<file path="config.mk">
export PLATFORM = asap7
export DESIGN_NAME = entropy_cbc_mac_feeder
export DESIGN_NICKNAME = d
export VERILOG_FILES = /design/src/rtl/entropy_cbc_mac_feeder.sv
export SDC_FILE = /design/constraint.sdc
export NUM_CORES = 1
export LEC_CHECK = 0
export BUFFER_PORTS_ARGS = -buffer_cell BUFx3_ASAP7_75t_R
export CORE_ASPECT_RATIO = 0.7
export CORE_MARGIN = 2.5
export CORE_UTILIZATION = 35
export CORNER = TC
export CTS_CLUSTER_SIZE = 25
export DETAILED_ROUTE_END_ITERATION = 7
export SYNTH_ARGS = -nofsm -noshare
export SYNTH_HDL_FRONTEND = slang
export SYNTH_SLANG_ARGS = --single-unit
</file>
<file path="constraint.sdc">
# times in ps, capacitances in fF
create_clock -name clk -period 580 [get_ports clk]
set_input_delay 87 -clock clk [delete_from_list [all_inputs] [get_ports clk]]
set_output_delay 87 -clock clk [all_outputs]
set_load 5 [all_outputs]
</file>
<file path="src/rtl/entropy_cbc_mac_feeder.sv">
// Packs raw entropy samples into one message, issues a single CBC-MAC request and
// forwards the returned MAC downstream on a valid/ready port.
module entropy_cbc_mac_feeder #(
   parameter int DATA_WIDTH     = 256,
   parameter int RAW_WIDTH      = 8,
   parameter int TIMEOUT_CYCLES = 1024
) (
   input  logic                  clk,
   input  logic                  rst_n,
   input  logic                  raw_valid_i,
   input  logic [RAW_WIDTH-1:0]  raw_data_i,
   output logic                  raw_ready_o,
   input  logic [127:0]          key_i,
   output logic                  mac_start_o,
   output logic [127:0]          mac_key_o,
   output logic [DATA_WIDTH-1:0] mac_message_o,
   input  logic                  mac_done_i,
   input  logic [DATA_WIDTH-1:0] mac_i,
   output logic                  out_valid_o,
   output logic [DATA_WIDTH-1:0] out_data_o,
   input  logic                  out_ready_i,
   output logic                  busy_o,
   output logic                  timeout_o
);

   localparam int SAMPLES = DATA_WIDTH / RAW_WIDTH;
   localparam int CNT_W   = (SAMPLES > 1) ? $clog2(SAMPLES) : 1;
   localparam int TMO_W   = $clog2(TIMEOUT_CYCLES);
   localparam logic [CNT_W-1:0] LAST_SAMPLE = CNT_W'(SAMPLES - 1);
   localparam logic [TMO_W-1:0] TMO_LAST    = TMO_W'(TIMEOUT_CYCLES - 1);

   typedef enum logic [1:0] {
      ST_COLLECT = 2'd0,
      ST_START   = 2'd1,
      ST_WAIT    = 2'd2,
      ST_HOLD    = 2'd3
   } state_e;

   state_e                state_q,     state_d;
   logic [CNT_W-1:0]      cnt_q,       cnt_d;
   logic [TMO_W-1:0]      tmo_q,       tmo_d;
   logic [DATA_WIDTH-1:0] msg_q,       msg_d;
   logic [127:0]          key_q,       key_d;
   logic [DATA_WIDTH-1:0] out_data_q,  out_data_d;
   logic                  out_valid_q, out_valid_d;
   logic                  timeout_q,   timeout_d;
   logic                  start_q,     start_d;
   logic                  ready_q,     ready_d;
   logic                  busy_q,      busy_d;
   logic                  accept_s;

   // Next-state and datapath updates; all outputs are derived from the next state so they register cleanly.
   always_comb begin
      state_d     = state_q;
      cnt_d       = cnt_q;
      tmo_d       = tmo_q;
      msg_d       = msg_q;
      key_d       = key_q;
      out_data_d  = out_data_q;
      out_valid_d = out_valid_q;
      timeout_d   = timeout_q;
      accept_s    = 1'b0;

      case (state_q)
         ST_COLLECT: begin
            // ready_q is low for the first cycle after reset, so it gates acceptance too
            accept_s = raw_valid_i && ready_q;
            for (int k = 0; k < SAMPLES; k++) begin
               if (accept_s && (cnt_q == CNT_W'(k))) begin
                  msg_d[k*RAW_WIDTH +: RAW_WIDTH] = raw_data_i;
               end else begin
                  msg_d[k*RAW_WIDTH +: RAW_WIDTH] = msg_q[k*RAW_WIDTH +: RAW_WIDTH];
               end
            end
            if (accept_s) begin
               if (cnt_q == LAST_SAMPLE) begin
                  cnt_d   = {CNT_W{1'b0}};
                  key_d   = key_i;
                  state_d = ST_START;
               end else begin
                  cnt_d   = cnt_q + CNT_W'(1);
               end
            end else begin
               cnt_d = cnt_q;
            end
         end
         ST_START: begin
            tmo_d   = {TMO_W{1'b0}};
            state_d = ST_WAIT;
         end
         ST_WAIT: begin
            if (mac_done_i) begin
               out_data_d  = mac_i;
               out_valid_d = 1'b1;
               state_d     = ST_HOLD;
            end else if (tmo_q == TMO_LAST) begin
               timeout_d = 1'b1;
               state_d   = ST_COLLECT;
            end else begin
               tmo_d = tmo_q + TMO_W'(1);
            end
         end
         ST_HOLD: begin
            if (out_ready_i) begin
               out_valid_d = 1'b0;
               state_d     = ST_COLLECT;
            end else begin
               out_valid_d = 1'b1;
            end
         end
         default: begin
            state_d = ST_COLLECT;
         end
      endcase

      start_d = (state_d == ST_START);
      ready_d = (state_d == ST_COLLECT);
      busy_d  = (state_d != ST_COLLECT);
   end

   // State and output registers with synchronous active-low reset.
   always_ff @(posedge clk) begin
      if (!rst_n) begin
         state_q     <= ST_COLLECT;
         cnt_q       <= {CNT_W{1'b0}};
         tmo_q       <= {TMO_W{1'b0}};
         msg_q       <= {DATA_WIDTH{1'b0}};
         key_q       <= 128'd0;
         out_data_q  <= {DATA_WIDTH{1'b0}};
         out_valid_q <= 1'b0;
         timeout_q   <= 1'b0;
         start_q     <= 1'b0;
         ready_q     <= 1'b0;
         busy_q      <= 1'b0;
      end else begin
         state_q     <= state_d;
         cnt_q       <= cnt_d;
         tmo_q       <= tmo_d;
         msg_q       <= msg_d;
         key_q       <= key_d;
         out_data_q  <= out_data_d;
         out_valid_q <= out_valid_d;
         timeout_q   <= timeout_d;
         start_q     <= start_d;
         ready_q     <= ready_d;
         busy_q      <= busy_d;
      end
   end

   assign raw_ready_o   = ready_q;
   assign mac_start_o   = start_q;
   assign mac_key_o     = key_q;
   assign mac_message_o = msg_q;
   assign out_valid_o   = out_valid_q;
   assign out_data_o    = out_data_q;
   assign busy_o        = busy_q;
   assign timeout_o     = timeout_q;

endmodule

</file>
* Word level (Yosys, flattened, before mapping)
Index checks and enable logic that the tools add are counted.
Widths: inputs -> output; s select.
** Operators by class
- Add/subtract/negate cells :: 2
- Eq/ne operators :: 39
- Muxes and demuxes :: 13
- Bitwise gates (word level) :: 1
- Reduce and logical (&&, ||, !) cells :: 77
** Operators by type and width (count)
- $eq 5x5->1 const B :: 16
- $reduce_and 2->1 :: 35
- $eq 5x4->1 const B :: 8
- $logic_and 1x1->1 :: 33
- $eq 5x3->1 const B :: 4
- $mux 10 :: 2
- $pmux 10 s2 :: 1
- $add 10x1->10 const B :: 1
- $eq 10x10->1 const B :: 1
- $eq 5x2->1 const B :: 2
- $mux 2 :: 5
- $reduce_and 3->1 :: 3
- $pmux 2 s4 :: 1
- $ne 2x2->1 const B :: 3
- $reduce_bool 2->1 :: 3
- $add 5x1->5 const B :: 1
- $eq 5x1->1 const B :: 1
- $logic_not 5->1 :: 1
- $mux 5 :: 1
- $eq 2x1->1 const B :: 2
- $eq 2x2->1 const B :: 2
- $logic_not 2->1 :: 2
- $mux 1 :: 2
- $pmux 1 s2 :: 1
- $not 1->1 :: 1
** Storage, ports and cells
- Flip-flop bits (word level) :: 662
- Bits of input ports :: 397
- Output and inout port bits :: 645
- Word-level logic and storage cells :: 174

* Longest topological paths before layout
- Depth in word-level cells :: 5
- Mapped depth :: 9
- Gate-level depth less buffers :: 5

* Least setup slack after synthesis
Ideal clock, no wire load.
- Path type :: reg2reg
- Start :: reg cnt_q[0]
- End :: reg key_q[10] (netlist: mac_key_o[10])
- Library setup time :: 20.0 ps
- Arrival time :: 306.4 ps
- Data required time :: 560.0 ps
- Path slack :: 253.7 ps
- Cell stages (with the launch flop) :: 8
- Buffers on the path :: 2
- Clock period less this slack :: 326.3 ps
- Cells stage by stage :: DFFHQNx1 -> OR2x6 -> OR5x1 -> OR3x2 -> NOR2x2 -> BUFx4f -> BUFx3 -> AO22x2
** Between the ends
- Cells in the longest elaborated chain, start to end :: 2
** RTL lines
- start: declaration :: RTL line 40 : logic [CNT_W-1:0] cnt_q, cnt_d;
- start signal: assignment :: RTL line 125 : cnt_q <= {CNT_W{1'b0}};
- start signal: assignment :: RTL line 137 : cnt_q <= cnt_d;
- $eq 5x5->1 :: RTL line 76 : if (cnt_q == LAST_SAMPLE) begin
- $reduce_and 3->1 (no source line)
- end signal: assignment :: RTL line 140 : key_q <= key_d;
- end: declaration :: RTL line 43 : logic [127:0] key_q, key_d;
No other way between the ends.
A chain may end at the register's enable or synchronous reset.

* Final worst setup path
- Start :: reg cnt_q[0]
- End :: reg key_q[90] (netlist: mac_key_o[90])
The elaborated chain is that of the path after synthesis.

==> results.md <==
- Status: completed
- Crit-path max FO: 114
- RePlAce Congestion: 0.615
- Peak Freq: 2.21 GHz
- Crit. End Element: register
- Share of post-route cells with drive strength above 1: 47.9%
- Area Growth Syn to Fin: 25.4%
- Most common cell after layout, fill and taps aside: BUFx3
- DP Worst Slack: 164 ps
- Antenna Cells: 0
- Final nets: 4,086
- CTS Buf Count: 36
- Initial Util: 35.6%
- I/O pins: 1,042
- Post-layout minimum cycle time: between 400 and 500 ps
- Syn Area/Cell: 0.133 µm²
- Post-route clock skew: between 10 and 15 ps
- Cell area after synthesis: 376 µm²
- Sequential standard cell area: between 150 and 200 µm²
- VDD IR-drop max: approximately 2.4 mV
- DRC: 0
- Skew-Pair Late Insertion Delay: 95 ps
- Kind of critical path: reg2reg
- Worst Tran Pin Value: about 310 ps
- Hold Path Stages: 2
- Post-synth top area share: 51.3%
- Number of global-route vias before repair: between 20,000 and 25,000
- Seq/Total Area, Yosys: 51.3%
- Post-CTS Setup Bufs: 0
- Routed Antenna Nets: 0
- Hold_sp: key_i[109]
- Total core area: 1060 µm²
- Layout fillers: between 5,000 and 6,000
- Clock sinks: 662
- Top post-synthesis cells by area: DFFHQNx1, OA211x2, NAND2x1, INVx1, AO22x2
- Distinct cells, synth: 32
- Via count: 28,700
- Die height: 32.4 µm
- Pin count of the biggest net entering global routing: 131
- Multi-input logic area: 134 µm²
- # rows: 100
- Port buffer count: around 1,000
- PwrDens: 5180 nW/µm²
- Max-Cap Viols: 0
- Routed wire length: 14,400 µm
- Routed WL per cell: 3.64 µm
- Final core utilization: 44.7%
- Crit path DAT: roughly 540 ps
- FF-to-FF End: mac_key_o[90]
- Final hold vios: 0
- Max Slew Vio Count: 0
- Crit start category: register
- GR Overflow Total: 0
- Flop-to-flop setup slack: 127 ps
- Cells after Synth: 2,831
- Leak: 534 nW
- Routed vias/inst: 7.24
- Clock buffer depth: 3
- Worst R2R Path Depth: 6
- WHS Endpoint: mac_key_o[109]
- Tcrit/Tclk final: between 70% and 80%
- Cts repair resizes: 0
- First-pass GRT wire length: 19,000 µm
- CTS tree: built
- # setup viols final: 0
- # H-tree levels: 2
- Worst min-delay path class: in2reg
- Die W: 44.2 µm
- RSZ-0062 raised after global routing: false
- Hpwl dp: 11,400 µm
- Total Die Area: 1430 µm²
- Clk pin slew, worst setup/hold paths: 19 ps
- Hold_buf cts: 0
- DR pass1 iterations: 4
- Number of synthesized register bits: 662
- Most frequent cells in the layout: BUFx3, INVx1, DFFHQNx1
- Clock Tree Root: BUFx8
- Final worst slack: about 130 ps
- 1st-iter DRT viols: 876
- Post-Syn Nets: 3,228
- Relative slew slack: approximately 3.4%
- WP data required: 664 ps
- Total track usage: 11.4%
- Post-route setup TNS: 0 ps
- Yosys top cell by area: DFFHQNx1
- Synth warn: 1
- Reg2reg start: cnt_q[0]
[power by group]
part,leakage [nW],internal [W],switching (W)
clock,21.6,0.000500,0.000474
combinational,368,0.0000595,0.0000518
sequential,145,0.00135,0.00000208
[layer usage]
layer	part of all wire [%]	routed length, µm	track usage, %	vias up
M4	16	2340	8.93	827
M2	33	4740	21.7	15000
M1	-	-	-	10700
M3	40	5840	20.0	2083
M6	0.021	3	0	10
M5	10	1490	6.00	14
M7	0	0	0	-
[logic make-up after synthesis]
kind of cell / count (synthesis) / share of synthesized area [%]
buf+inv: 904 / 12.9
xor+xnor: 1 / 0.0426
flops: 662 / 51.3
compound gates: 664 / 21.6
simple gates: 600 / 14.1
[through the flow]
step	total power, W	cells	cell area, µm²	hold WS (ps)
finish	0.00244	3962	472	10.2
global placement	0.00152	3902	457	58.8
detailed placement	0.00152	3902	457	57.1
global route	0.00249	3962	472	0.357
floorplan	0.00145	2831	376	55.0
CTS	0.00246	3962	472	0.861
[state kept, by name (all words and copies together) (netlist names)]
signal,count
busy_o,1
state_q,2
mac_message_o,256
tmo_q,10
mac_start_o,1
raw_ready_o,1
timeout_o,1
cnt_q,5
out_data_o,256
mac_key_o,128
out_valid_o,1
[worst max-delay path by stage]
| stage | startpoint | end | slack [ps] | depth (start not counted) |
|---|---|---|---|---|
| 5_1_grt | state_q[0] | out_data_o[69] | 134 | 5 |
| 3_5_place_dp | raw_valid_i | mac_key_o[83] | 164 | 7 |
| 3_3_place_gp | raw_valid_i | mac_key_o[48] | 167 | 7 |
| 4_1_cts | cnt_q[0] | mac_key_o[90] | 163 | 6 |
| 6_report | cnt_q[0] | mac_key_o[90] | 127 | 6 |
| 2_1_floorplan | cnt_q[0] | mac_key_o[10] | 254 | 7 |
[critical path, stage by stage, from the launching register on]
cell and delay, ps:
DFFHQNx1 74, OR2x6 42, OR5x1 64, OR3x2 51
AND2x4 37, BUFx6f 52, AO22x2 62
[final cells by class]
type                       count  area share [%]
sequential                   662            40.9
clock buffer                  58            2.98
multi-input combinational   1265            28.5
timing repair buffer        1059            19.8
tap                          251            1.55
clock inverter                 2          0.0371
inverter                     665            6.17
[synthesized netlist by cell type]
master,number
OR3x1,35
OA21x2,5
NAND2x2,1
AND4x1,3
OA211x2,505
DFFHQNx1,662
BUFx2,165
AND5x1,3
NOR2x2,1
NOR2x1,4
AOI221x1,1
OR2x6,1
AND2x2,6
XNOR2x2,1
BUFx12f,1
BUFx6f,15
OAI21x1,1
AO21x1,7
NAND2x1,513
BUFx3,56
OR3x2,1
INVx1,665
AND3x1,10
OR2x2,9
AOI21x1,2
AO32x1,6
OR5x1,2
OR4x1,10
AO22x1,8
BUFx4f,2
AND2x4,1
AO22x2,129
Power figures use the tool's default switching activity.
